--- src/rtl/pc_sequencer_pkg.sv ---
// rtl/pc_sequencer_pkg.sv - shared state encoding and defaults for the PC sequencer
package pc_sequencer_pkg;

   localparam int ADDR_W_DEF = 12;

   // 2'd3 is never entered on purpose; the sequencer treats it as BOOT
   typedef enum logic [1:0] {
      ST_BOOT = 2'd0,
      ST_RUN  = 2'd1,
      ST_HALT = 2'd2
   } state_t;

endpackage

--- src/rtl/pc_sequencer_ret_stack.sv ---
// rtl/pc_sequencer_ret_stack.sv - synchronous return-address LIFO
module ret_stack #(
   parameter int DEPTH = 4,
   parameter int W     = 12
) (
   input  logic                   iCLK,
   input  logic                   iRST_N,
   input  logic                   push,
   input  logic                   pop,
   input  logic [W-1:0]           din,
   output logic [W-1:0]           dout,
   output logic [$clog2(DEPTH):0] count,
   output logic                   full,
   output logic                   empty
);

   localparam int IW = $clog2(DEPTH);
   localparam int CW = IW + 1;

   logic [W-1:0]  mem [DEPTH];
   logic [IW-1:0] top_idx;

   assign top_idx = IW'(count - CW'(1));
   assign dout    = mem[top_idx];
   assign full    = (count == CW'(DEPTH));
   assign empty   = (count == '0);

   // contents are don't-care after reset, so only the occupancy is cleared
   always_ff @(posedge iCLK) begin
      if (iRST_N && push && !full)
         mem[count[IW-1:0]] <= din;
   end

   always_ff @(posedge iCLK) begin
      if (!iRST_N)
         count <= '0;
      else if (push && !full)
         count <= count + CW'(1);
      else if (pop && !empty)
         count <= count - CW'(1);
   end

endmodule

--- src/rtl/pc_sequencer.sv ---
// rtl/pc_sequencer.sv - next-address stage feeding fetch: increment, jump, call/return, halt
module pc_sequencer
   import pc_sequencer_pkg::*;
#(
   parameter int               ADDR_W     = ADDR_W_DEF,
   parameter int               DEPTH      = 4,
   parameter logic [ADDR_W-1:0] RESET_ADDR = '0
) (
   input  logic                   iCLK,
   input  logic                   iRST_N,
   input  logic                   iADV,
   input  logic                   iJUMP,
   input  logic                   iCALL,
   input  logic                   iRET,
   input  logic [ADDR_W-1:0]      iTARGET,
   input  logic                   iHALT,
   input  logic                   iRESUME,
   output logic [ADDR_W-1:0]      oADDR,
   output logic                   oFETCH_EN,
   output logic [$clog2(DEPTH):0] oSP,
   output logic                   oERR
);

   state_t                   state;
   logic                     go;
   logic                     push;
   logic                     pop;
   logic                     full;
   logic                     empty;
   logic [ADDR_W-1:0]        tos;
   logic [ADDR_W-1:0]        ret_addr;

   assign go       = (state == ST_RUN) && !iHALT && iADV;
   assign push     = go && !iRET && iCALL && !full;
   assign pop      = go && iRET && !empty;
   assign ret_addr = oADDR + ADDR_W'(1);

   ret_stack #(.DEPTH(DEPTH), .W(ADDR_W)) u_stack (
      .iCLK   (iCLK),
      .iRST_N (iRST_N),
      .push   (push),
      .pop    (pop),
      .din    (ret_addr),
      .dout   (tos),
      .count  (oSP),
      .full   (full),
      .empty  (empty)
   );

   // oFETCH_EN is registered alongside state so it is 1 exactly while in RUN
   always_ff @(posedge iCLK) begin
      if (!iRST_N) begin
         state     <= ST_BOOT;
         oADDR     <= RESET_ADDR;
         oFETCH_EN <= 1'b0;
         oERR      <= 1'b0;
      end else begin
         case (state)
            ST_BOOT: begin
               state     <= ST_RUN;
               oFETCH_EN <= 1'b1;
            end
            ST_RUN: begin
               if (iHALT) begin
                  state     <= ST_HALT;
                  oFETCH_EN <= 1'b0;
               end else if (iADV) begin
                  if (iRET) begin
                     if (empty) begin
                        oERR      <= 1'b1;
                        state     <= ST_HALT;
                        oFETCH_EN <= 1'b0;
                     end else begin
                        oADDR <= tos;
                     end
                  end else if (iCALL) begin
                     if (full) begin
                        oERR      <= 1'b1;
                        state     <= ST_HALT;
                        oFETCH_EN <= 1'b0;
                     end else begin
                        oADDR <= iTARGET;
                     end
                  end else if (iJUMP) begin
                     oADDR <= iTARGET;
                  end else begin
                     oADDR <= ret_addr;
                  end
               end
            end
            ST_HALT: begin
               if (iRESUME) begin
                  state     <= ST_RUN;
                  oFETCH_EN <= 1'b1;
               end
            end
            default: begin
               state     <= ST_BOOT;
               oFETCH_EN <= 1'b0;
            end
         endcase
      end
   end

endmodule

--- config.mk ---
export PLATFORM = asap7
export DESIGN_NAME = pc_sequencer
export DESIGN_NICKNAME = d
export VERILOG_FILES = /design/src/rtl/pc_sequencer_pkg.sv /design/src/rtl/pc_sequencer_ret_stack.sv /design/src/rtl/pc_sequencer.sv
export SDC_FILE = /design/constraint.sdc
export NUM_CORES = 1
export LEC_CHECK = 0
export BUFFER_PORTS_ARGS = -buffer_cell BUFx2_ASAP7_75t_R
export CAP_MARGIN = 20
export CORE_MARGIN = 1.2
export CORE_UTILIZATION = 64
export CORNER = BC
export DETAILED_ROUTE_END_ITERATION = 8
export GPL_TIMING_DRIVEN = 1
export PLACE_DENSITY = 0.86
export SYNTH_ARGS = -nofsm -noshare
export SYNTH_HDL_FRONTEND = slang
export SYNTH_HIERARCHICAL = 1
export SYNTH_MINIMUM_KEEP_SIZE = 0
export SYNTH_SLANG_ARGS = --single-unit
--- constraint.sdc ---
# times in ps, capacitances in fF
create_clock -name iCLK -period 459 [get_ports iCLK]
set_input_delay 45.9 -clock iCLK [delete_from_list [all_inputs] [get_ports iCLK]]
set_output_delay 45.9 -clock iCLK [all_outputs]
set_load 5 [all_outputs]
; Word level (Yosys, flattened, before mapping)
; Memories as Yosys holds them, arrays and structs flattened.
; Cells that the tools add are included.
[totals]
reg_bits = 19
ram_bits = 48
in_bits = 20
out_inout_bits = 17
elab_cells = 73
n_memories = 1
[memory_table]
columns = memory, words, word_bits, rd, rd_clocked_by_memory_dff, wr, line_no
row1 = u_stack.mem, 4, 12, 1, 0, 1, pc_sequencer_ret_stack.sv:20  ; logic [W-1:0] mem [DEPTH];
[op_classes]
addsub = 3
eq_ne = 11
mux = 29
bitwise = 1
reduce_logical = 23
[ops]
columns = cell, n
row1 = $mux W12, 5
row2 = $mux W2, 7
row3 = $mux W1, 13
row4 = $add A12 B1 Y12 const B, 1
row5 = $logic_and A1 B1 Y1, 11
row6 = $reduce_and A5 Y1, 2
row7 = $ne A4 B3 Y1 const B, 2
row8 = $mux W3, 2
row9 = $ne A3 B3 Y1 const B, 2
row10 = $pmux W2 S3, 1
row11 = $reduce_and A6 Y1, 1
row12 = $reduce_bool A2 Y1, 3
row13 = $logic_not A1 Y1, 4
row14 = $ne A2 B2 Y1 const B, 2
row15 = $ne A4 B4 Y1 const B, 1
row16 = $add A3 B1 Y3 const B, 1
row17 = $eq A3 B3 Y1 const B, 1
row18 = $logic_not A3 Y1, 1
row19 = $pmux W1 S3, 1
row20 = $sub A3 B1 Y3 const B, 1
row21 = $eq A2 B1 Y1 const B, 1
row22 = $eq A2 B2 Y1 const B, 1
row23 = $logic_not A2 Y1, 1
row24 = $ne A2 B1 Y1 const B, 1
row25 = $not A1 Y1, 1

; Longest topological paths before layout
; Gate-level depths: netlist of the first run.
[depth]
word_depth = 10
depth_mapped = 11
ltp_nobuf = 7

; Modules after synthesis
; Netlist of the first run, hierarchy kept.
[by_module_without_submodules]
columns = mod, n_inst, cells_per_inst, area_each_um2, seq_area_each_um2
row1 = ret_stack, 1, 297, 36.508, 14.872
row2 = pc_sequencer, 1, 151, 17.132, 4.374

; Worst setup path after synthesis of the first run
; Ideal clock, no wire load.
[synth_timing]
kind = reg2reg
startpoint = register u_stack.count[1]
endpoint = memory u_stack.mem[3][10]
setup_time_ps = 15.0
arrival_ps = 243.3
required_time_ps = 444.0
setup_slack_ps = 200.7
path_stages_with_launch = 12
n_path_buf = 5
period_less_slack_ps = 258.3
path_cell_list = DFFHQNx1 BUFx6f BUFx4f BUFx2 AND3x1 OR4x1 INVx1 BUFx4f AND2x2 AND3x1 BUFx3 OA21x2
[synth_between]
elab_chain_cells = 7
[synth_rtl]
columns = element, line_no
row1 = start: declaration, pc_sequencer_ret_stack.sv:12  ; output logic [$clog2(DEPTH):0] count,
row2 = start signal: assignment, pc_sequencer_ret_stack.sv:38  ; count <= count + CW'(1);
row3 = start signal: assignment, pc_sequencer_ret_stack.sv:40  ; count <= count - CW'(1);
row4 = $eq A3 B3 Y1, pc_sequencer_ret_stack.sv:25  ; assign full = (count == CW'(DEPTH));
row5 = named net full, pc_sequencer.sv:28  ; logic full;
row6 = $logic_not A1 Y1, pc_sequencer.sv:34  ; assign push = go && !iRET && iCALL && !full;
row7 = $logic_and A1 B1 Y1, pc_sequencer.sv:34
row8 = named net push, pc_sequencer.sv:26  ; logic push;
row9 = $logic_and A1 B1 Y1 (2 in a row), pc_sequencer_ret_stack.sv:30  ; if (iRST_N && push && !full)
row10 = $mux W1, pc_sequencer_ret_stack.sv:30
row11 = $mux W1 (not written as such), pc_sequencer_ret_stack.sv:31  ; mem[count[IW-1:0]] <= din;
row12 = end: declaration, pc_sequencer_ret_stack.sv:20
; The timed path passes the listed nets, and every way through them passes these cells.

; Worst setup path in the final report of the first run
[layout_timing]
startpoint = register u_stack.count[1]
endpoint = memory u_stack.mem[3][9]
; Same word-level chain as after synthesis.

==> metrics.txt, run 1 <==
CTS tree=built; clock share of power=33.9%; commonest non-fill, non-tap cell in the layout=AO21x1; Setup Buffers After CTS=0; Slew headroom=63.3%; area of the multi-input gates=28.5 um^2; Layout area overhead=6.03%; # rows=33; post-CTS resize count=0; CTS Buf Count=9; Ys Warns=33; hold path startpoint=iRESUME; first-pass GRT wire length=1.67 mm; M4 routed WL=105 um; fraction of layout cells with a size suffix above 1=30.3%; die area=133 um^2; P_leak=37.9 nW; Detail Route M3 WL=483 um; fillers=450; WP data required=496 ps; sequential area share after synthesis=35.9%; Tcrit/Tclk final=63.6%; final antenna-violating net count=0; worst path arrival time=329 ps; setup TNS=0 ps; # IOs=37; VDD IR-drop max=2110 uV; post-route insts no fill=532; Final Setup Violations=0; diodes inserted=0; Fmax achieved=3430 MHz; Worst Hold Class=input pin to flip-flop; grt total ovfl=0; Final Net Count=481; Sink Count=66; Avg Cell Area, Syn=0.120 um^2; Mapped Cells=448; DRT M2 WL=408 um; die extent in y=11.6 um; PortBufs=36; reg2reg start=u_stack/count[1]; Worst setup EP type=flip-flop; Setup crit start kind=flip-flop; hold_buf cts=0; status=finished clean; drt total wl=1.02 mm; WHS Endpoint=state[1]; largest net degree at the start of global routing=54; Max clock buf depth=2; commonest non-fill, non-tap cells in the layout=AO21x1, DFFHQNx1, INVx1; Die Wd=11.6 um; Post-Syn Nets=468; Fin Clk Skew=3.58 ps; Max-Cap Viols=0; final hold viol count=0; RSZ-0062 raised after global routing=no; DR WL/cell=1.91 um; Synth Register Bits=66; CTS H-tree lvls=3; core box area=80.8 um^2; worst-path fanout max=30; Pint=0.000354 W; Placed Cells incl. Taps=516; Worst-Margin Slew=117 ps; number of iterations in the first detailed-routing pass=4; worst skew pair latency=45 ps; min cycle time layout=292 ps; Yosys cell types=33; DPL Wire Length=677 um; Storage cell area=19.3 um^2; gr usage total=9.34%; sw frac=25.0%; Iteration-0 DRC Markers=157; Net Sw Power=0.000118 W; fin. max-slew vios=0; endpoint of the worst register-to-register path=u_stack/mem[3][9]; effective utilization at floorplan=66.4%; Via-to-Cell Ratio=7.51; root buffer cell=BUFx2; P per Cell Area=8300 nW/um^2; Flop pwr share=52.7%; Reg2Reg Depth=6; Placer Congestion=0.566; DRC viols=0; Via Count=3993; Post-Syn Area=53.6 um^2; R2R Setup Slk=167 ps; critical path class=flip-flop to flip-flop; hold slack=17.6 ps; number of global-route vias before repair=3532; Worst-path clk slew=24 ps; Logic pwr share=13.3%; WHS Path Cells=3
flip-flops by register name, indices dropped and copies added, names as in the netlist:
register       count
oADDR             12
oERR               1
oFETCH_EN          1
state              1
u_stack/count      3
u_stack/mem       48
layer usage:
| layer | up-vias | GRT usage [%] | part of all wire [%] |
|---|---|---|---|
| M2 | 2137 | 23.7 | 40 |
| M3 | 253 | 17.5 | 47 |
| M1 | 1580 | - | - |
| M7 | - | 0 | 0 |
| M4 | 23 | 1.78 | 10 |
| M6 | 0 | 0 | 0 |
| M5 | 0 | 2.59 | 2.0 |
layout make-up:
class                   instances  share of cell area, %
flip-flops and latches         66                   33.9
well taps                      66                   3.38
multi-input cells             284                   50.0
inverters                      62                   4.82
repair buffers                 38                   4.92
clock buffers                  16                   2.97
how the worst max path moves through the flow:
stage | slack [ps] | endpoint | from | cells past startpoint
4_1_cts | 170 | u_stack/mem[3][10] | u_stack/count[1] | 6
2_1_floorplan | 201 | u_stack/mem[3][10] | u_stack/count[1] | 11
3_5_place_dp | 170 | u_stack/mem[3][1] | u_stack/count[1] | 6
5_1_grt | 160 | u_stack/mem[3][8] | u_stack/count[1] | 6
3_3_place_gp | 173 | u_stack/mem[3][11] | u_stack/count[1] | 6
6_report | 167 | u_stack/mem[3][9] | u_stack/count[1] | 6
worst max-delay path: stages, from the launching register on:
cell and delay [ps]:
DFFHQNx2 82, AND3x1 28, OR4x1 26, INVx1 23, AND2x2 45, AND3x1 48, OA21x2 25
synth_stat cells:
library cell	n	area share, %
AND4x1	28	5.3
XOR2x2	1	0.30
XNOR2x2	6	1.8
AO21x1	70	11
OR3x2	2	0.38
OA211x2	24	5.2
BUFx6f	3	0.82
NOR3x1	1	0.30
OR5x1	1	0.22
NOR2x1	26	4.2
AO221x1	5	1.4
OA21x2	18	3.4
BUFx2	19	2.6
OR3x1	11	1.8
OR4x1	17	3.2
INVx1	60	4.9
AO21x2	8	1.5
OAI21x1	5	1.1
AOI21x1	3	0.65
XNOR2x1	1	0.33
OR4x2	2	0.43
AND2x2	13	2.1
OA31x2	1	0.41
AOI211x1	1	0.33
DFFHQNx1	66	36
BUFx3	9	1.5
AND3x1	7	1.1
AO32x1	5	1.1
BUFx4f	5	1.1
AND5x2	1	0.54
NAND2x1	19	3.1
INVx2	2	0.22
OR2x2	8	1.3
cells by family (layout without fill, tap and decap cells):
group / after synthesis / after routing / share of synthesized area [%]
flip-flops: 66 / 66 / 35.9
XOR/XNOR: 8 / 8 / 2.42
buffers and inverters: 98 / 116 / 11.1
AO/OA/AOI/OAI: 140 / 140 / 26.5
AND/OR/NAND/NOR: 136 / 136 / 24.1
power groups by stage:
stage          clock network, W  registers, W   logic, W
6_report               0.000160      0.000249  0.0000629
5_1_grt                0.000167      0.000250  0.0000656
4_1_cts                0.000159      0.000249  0.0000626
3_5_place_dp                  0      0.000258  0.0000622
3_3_place_gp                  0      0.000257  0.0000616
2_1_floorplan                 0      0.000256  0.0000563
through the flow:
step	worst slack, ps	cell area, um^2	utilization [%]	power [W]
3_3_place_gp	173	55.2	68.3	0.000319
3_5_place_dp	170	55.2	68.3	0.000320
2_1_floorplan	201	53.6	-	0.000312
5_1_grt	160	56.9	70.4	0.000483
4_1_cts	170	56.9	70.4	0.000471
6_report	167	56.9	70.4	0.000472
Power figures use the tool's default switching activity.
==> run 2, diff against run 1 <==
--- a/config.mk
+++ b/config.mk
@@ -8,11 +8,11 @@
 export BUFFER_PORTS_ARGS = -buffer_cell BUFx2_ASAP7_75t_R
 export CAP_MARGIN = 20
 export CORE_MARGIN = 1.2
-export CORE_UTILIZATION = 64
+export CORE_UTILIZATION = 60
 export CORNER = BC
 export DETAILED_ROUTE_END_ITERATION = 8
 export GPL_TIMING_DRIVEN = 1
-export PLACE_DENSITY = 0.86
+export PLACE_DENSITY = 0.82
 export SYNTH_ARGS = -nofsm -noshare
 export SYNTH_HDL_FRONTEND = slang
 export SYNTH_HIERARCHICAL = 1
==> constraint.sdc (replaced) <==
# times in ps, capacitances in fF
create_clock -name iCLK -period 297 [get_ports iCLK]
set_input_delay 29.7 -clock iCLK [delete_from_list [all_inputs] [get_ports iCLK]]
set_output_delay 29.7 -clock iCLK [all_outputs]
set_load 5 [all_outputs]
==> run 2 against run 1 <==
Sequential power up 54%; count of clock-buffer cells in the layout down 5; clock skew up 1.1 ps; global-route usage down 0.17 points; cell count up 1.3%; critical path depth up 1; non-clock buffer count up 5; critical endpoint is now u_stack/mem[1][8].
==> metrics.txt, run 2 (same netlist as run 1, synthesis figures left out) <==
status=finished clean; Placed Instance Area=55.6 um^2; worst-path fanout max=14; first-pass GRT wire length=1.68 mm; RSZ-0062 raised after global routing=no; # rows=34; Max-Cap Viols=0; # IOs=37; CTS Buf Count=9; fillers=489; Max clock buf depth=2; number of iterations in the first detailed-routing pass=4; die area=141 um^2; Placer Congestion=0.555; Via-to-Cell Ratio=7.50; commonest non-fill, non-tap cell in the layout=AO21x1; pre-CTS setup slack=37.5 ps; WP data required=343 ps; Layout area overhead=6.74%; critical path class=flip-flop to flip-flop; Setup crit start kind=flip-flop; Worst-Margin Slew=114 ps; diodes inserted=0; M4 routed WL=115 um; Fin Clk Skew=4.66 ps; Tcrit/Tclk final=88.0%; Largest stage delay, worst path=52 ps; CP max stage cell=OR3x1; grt total ovfl=0; CTS H-tree lvls=3; drt total wl=1.04 mm; Worst setup EP type=flip-flop; die extent in y=11.9 um; DPL Wire Length=706 um; P per Cell Area=12500 nW/um^2; critical path, cell by cell=INVx1 > OR4x1 > OR4x1 > INVx1 > NAND2x1 > OR3x1 > AO21x1; final setup margin=35.6 ps; CTS tree=built; Via Count=4041; Final Net Count=486; fraction of layout cells with a size suffix above 1=31.0%; worst skew pair latency=47 ps; DRC viols=0; fin. max-slew vios=0; final antenna-violating net count=0; Iteration-0 DRC Markers=99; Detail Route M3 WL=483 um; core box area=86.3 um^2; root buffer cell=BUFx2; max FFs per register=48; Worst Hold Class=input pin to flip-flop; number of global-route vias before repair=3603; Worst-path clk slew=28 ps; largest net degree at the start of global routing=49; final hold viol count=0; Util after Layout=66.4%; Fmax achieved=3830 MHz; Worst Path Buf+Inv=2; DRT M2 WL=413 um; Slew headroom=64.5%; effective utilization at floorplan=62.2%; commonest non-fill, non-tap cells in the layout=AO21x1, DFFHQNx1, INVx1; PortBufs=36; gr usage total=9.18%; Final Setup Violations=0; P_leak=38.4 nW; worst path arrival time=307 ps; Setup Buffers After CTS=0; post-route cell area=57.3 um^2; VDD IR-drop max=4300 uV; Sink Count=66; min cycle time layout=261 ps; setup TNS=0 ps; DR WL/cell=1.93 um; Worst path top cell family by delay=simple AND/OR/NAND/NOR gates; Die Wd=11.9 um
-- run 2: cell count changes in the layout (fill, tap and decap cells not counted) --
cell	delta
BUFx12	-3
BUFx3	+4
BUFx2	-1
INVx3	+3
INVx5	+2
BUFx4f	-1
BUFx24	+1
-- run 2: final timing paths --
check / slack [ps] / cells after the start / to / startpoint
min: 10 / 3 / oFETCH_EN / iHALT
max: 36 / 7 / u_stack/mem[1][8] / state[1]
max reg2reg: 36 / 7 / u_stack/mem[1][8] / state[1]
min reg2reg: 46 / 2 / u_stack/mem[2][3] / u_stack/mem[2][3]
-- run 2: layout make-up --
type	instances	area, um^2	share of cell area [%]
clock buffer	11	1.17	2.04
inverter	62	2.74	4.79
tap	68	1.98	3.46
multi-input combinational	284	28.5	49.7
clock inverter	5	0.423	0.738
sequential	66	19.3	33.6
timing repair buffer	43	3.22	5.63
-- run 2: per-stage QoR --
step	hold slack [ps]	instances	power (W)
detailed placement	44.6	522	0.000495
CTS	0.285	538	0.000719
global route	7.49	539	0.000735
floorplan	29.2	448	0.000482
global placement	44.3	522	0.000494
finish	9.59	539	0.000718
-- run 2: layer usage --
metal | part of all wire, % | global-route usage [%]
M7 | 0 | 0
M6 | 0 | 0
M5 | 2.5 | 2.57
M4 | 11 | 2.17
M3 | 47 | 17.5
M2 | 40 | 22.5
-- run 2: repair_timing --
item,CTS,global route
hold endpoints to repair,0,1
hold buffers,0,1
gates resized for setup,0,0
-- run 2: worst min-delay path: stages --
cell	delay, ps
BUFx2	11
AOI211x1	7
OA211x2	22
-- run 2: power breakdown --
group | total, W | internal, W | switching (W)
registers | 0.000383 | 0.000366 | 0.0000171
logic | 0.0000997 | 0.0000536 | 0.0000461
clock network | 0.000236 | 0.000101 | 0.000135
==> run 3, diff against run 2 <==
--- a/config.mk
+++ b/config.mk
@@ -7,12 +7,14 @@
 export LEC_CHECK = 0
 export BUFFER_PORTS_ARGS = -buffer_cell BUFx2_ASAP7_75t_R
 export CAP_MARGIN = 20
+export CELL_PAD_IN_SITES_DETAIL_PLACEMENT = 0
+export CELL_PAD_IN_SITES_GLOBAL_PLACEMENT = 2
 export CORE_MARGIN = 1.2
-export CORE_UTILIZATION = 60
+export CORE_UTILIZATION = 39
 export CORNER = BC
 export DETAILED_ROUTE_END_ITERATION = 8
 export GPL_TIMING_DRIVEN = 1
-export PLACE_DENSITY = 0.82
+export PLACE_DENSITY_LB_ADDON = 0.1
 export SYNTH_ARGS = -nofsm -noshare
 export SYNTH_HDL_FRONTEND = slang
 export SYNTH_HIERARCHICAL = 1
==> run 3 against run 2 <==
Sequential cell count unchanged; maximum frequency up 0.84%; die area up 42%; setup slack better by 2.2 ps; sequential power about the same; via count down 3.4%; non-clock buffer count unchanged; total power up 6.1%; hold slack better by 1.9 ps; design area up 1.5%; largest cell class unchanged; register-to-register slack better by 7 ps; highest routed layer unchanged; clock skew down 1.7 ps.
==> metrics.txt, run 3 (same netlist as run 1, synthesis figures left out) <==
# rows=42; core box area=132 um^2; diodes inserted=0; RSZ-0062 raised after global routing=no; final hold viol count=0; max FFs per register=48; Final Net Count=486; Worst setup EP type=primary output; Die Wd=14.1 um; R2R Setup Slk=43 ps; CTS H-tree lvls=3; Iteration-0 DRC Markers=78; min cycle time layout=259 ps; setup TNS=0 ps; grt total ovfl=0; status=finished clean; Worst-path clk slew=16 ps; Final Setup Violations=0; die area=200 um^2; Fmax achieved=3860 MHz; root buffer cell=BUFx4; Worst Hold Class=input pin to flip-flop; die extent in y=14.1 um; P per Cell Area=13100 nW/um^2; WP data required=267 ps; Layout area overhead=8.29%; first-pass GRT wire length=1.86 mm; Placer Congestion=0.524; Largest stage delay, worst path=51 ps; Slew headroom=58.4%; hold slack=11.5 ps; fin. max-slew vios=0; largest net degree at the start of global routing=81; Max-Cap Viols=0; Via Count=3902; # IOs=37; number of global-route vias before repair=3563; worst-path fanout max=80; P_leak=38.8 nW; gr usage total=7.48%; Via-to-Cell Ratio=7.04; worst path arrival time=230 ps; Setup crit start kind=flip-flop; DPL Wire Length=769 um; worst skew pair latency=47 ps; drt total wl=1.19 mm; commonest non-fill, non-tap cell in the layout=AO21x1; effective utilization at floorplan=40.6%; final antenna-violating net count=0; CTS Buf Count=9; critical path, cell by cell=BUFx6f > INVx2 > BUFx2; PortBufs=36; Sink Count=66; VDD IR-drop max=3080 uV; fraction of layout cells with a size suffix above 1=30.9%; critical path class=flip-flop to primary output; DR WL/cell=2.14 um; Max clock buf depth=2; CP max stage cell=INVx2; CTS tree=built; Setup Buffers After CTS=0; DRC viols=0; Fin Clk Skew=2.94 ps; number of iterations in the first detailed-routing pass=3; commonest non-fill, non-tap cells in the layout=AO21x1, DFFHQNx1, INVx1; Worst-Margin Slew=133 ps; Tcrit/Tclk final=87.3%
## run 3: changes by cell type in the layout (fill, tap and decap cells not counted), sizes merged
cell and delta:
INV -5, BUF +4
## run 3: metal layers
layer	share of wire [%]	track usage [%]	wire, um	vias to the layer above
M7	0	0	0	-
M6	0	0	0	0
M5	2.6	2.59	31	0
M4	6.6	2.02	79	29
M3	43	13.1	506	166
M2	48	19.0	571	2118
M1	-	-	-	1589
## run 3: stage by stage
step	util, %	total power (W)	instance area, um^2	setup slack, ps	cells
detailed placement	42.4	0.000496	56.1	43.9	538
CTS	43.9	0.000766	58.1	46.2	554
finish	43.9	0.000762	58.1	37.8	554
global placement	42.4	0.000496	56.1	45.4	538
global route	43.9	0.000782	58.1	29.3	554
floorplan	-	0.000482	53.6	38.7	448
## run 3: worst paths after layout
check,endpoint,from,cells after the start
max,oSP[1],u_stack/count[1],3
min,oFETCH_EN,iHALT,3
max reg2reg,u_stack/mem[0][5],state[1],7
min reg2reg,u_stack/mem[2][9],u_stack/mem[2][9],2
## run 3: area by class of cell
type                    count  area (um^2)
clock buffers              15         1.90
fillers                   749         74.2
inverters                  62         2.74
multi-input cells         284         28.5
flip-flops and latches     66         19.3
well taps                  84         2.45
repair buffers             43         3.28
## run 3: repair_timing
item                                   4_1_cts  5_1_grt
resized for setup                            0        0
hold buffers                                 1        0
endpoints found under the hold margin        1        0
## run 3: worst max-delay path, delay by kind of cell, from the launching register on
family	cells	cell delay [ps]
buf+inv	3	108
flops	1	47
## run 3: power by group
| group | total (W) | leakage [nW] | switching [W] | internal (W) |
|---|---|---|---|---|
| combinational | 0.000101 | 26.6 | 0.0000467 | 0.0000539 |
| clock | 0.000277 | 1.53 | 0.000123 | 0.000153 |
| sequential | 0.000384 | 10.7 | 0.0000172 | 0.000367 |
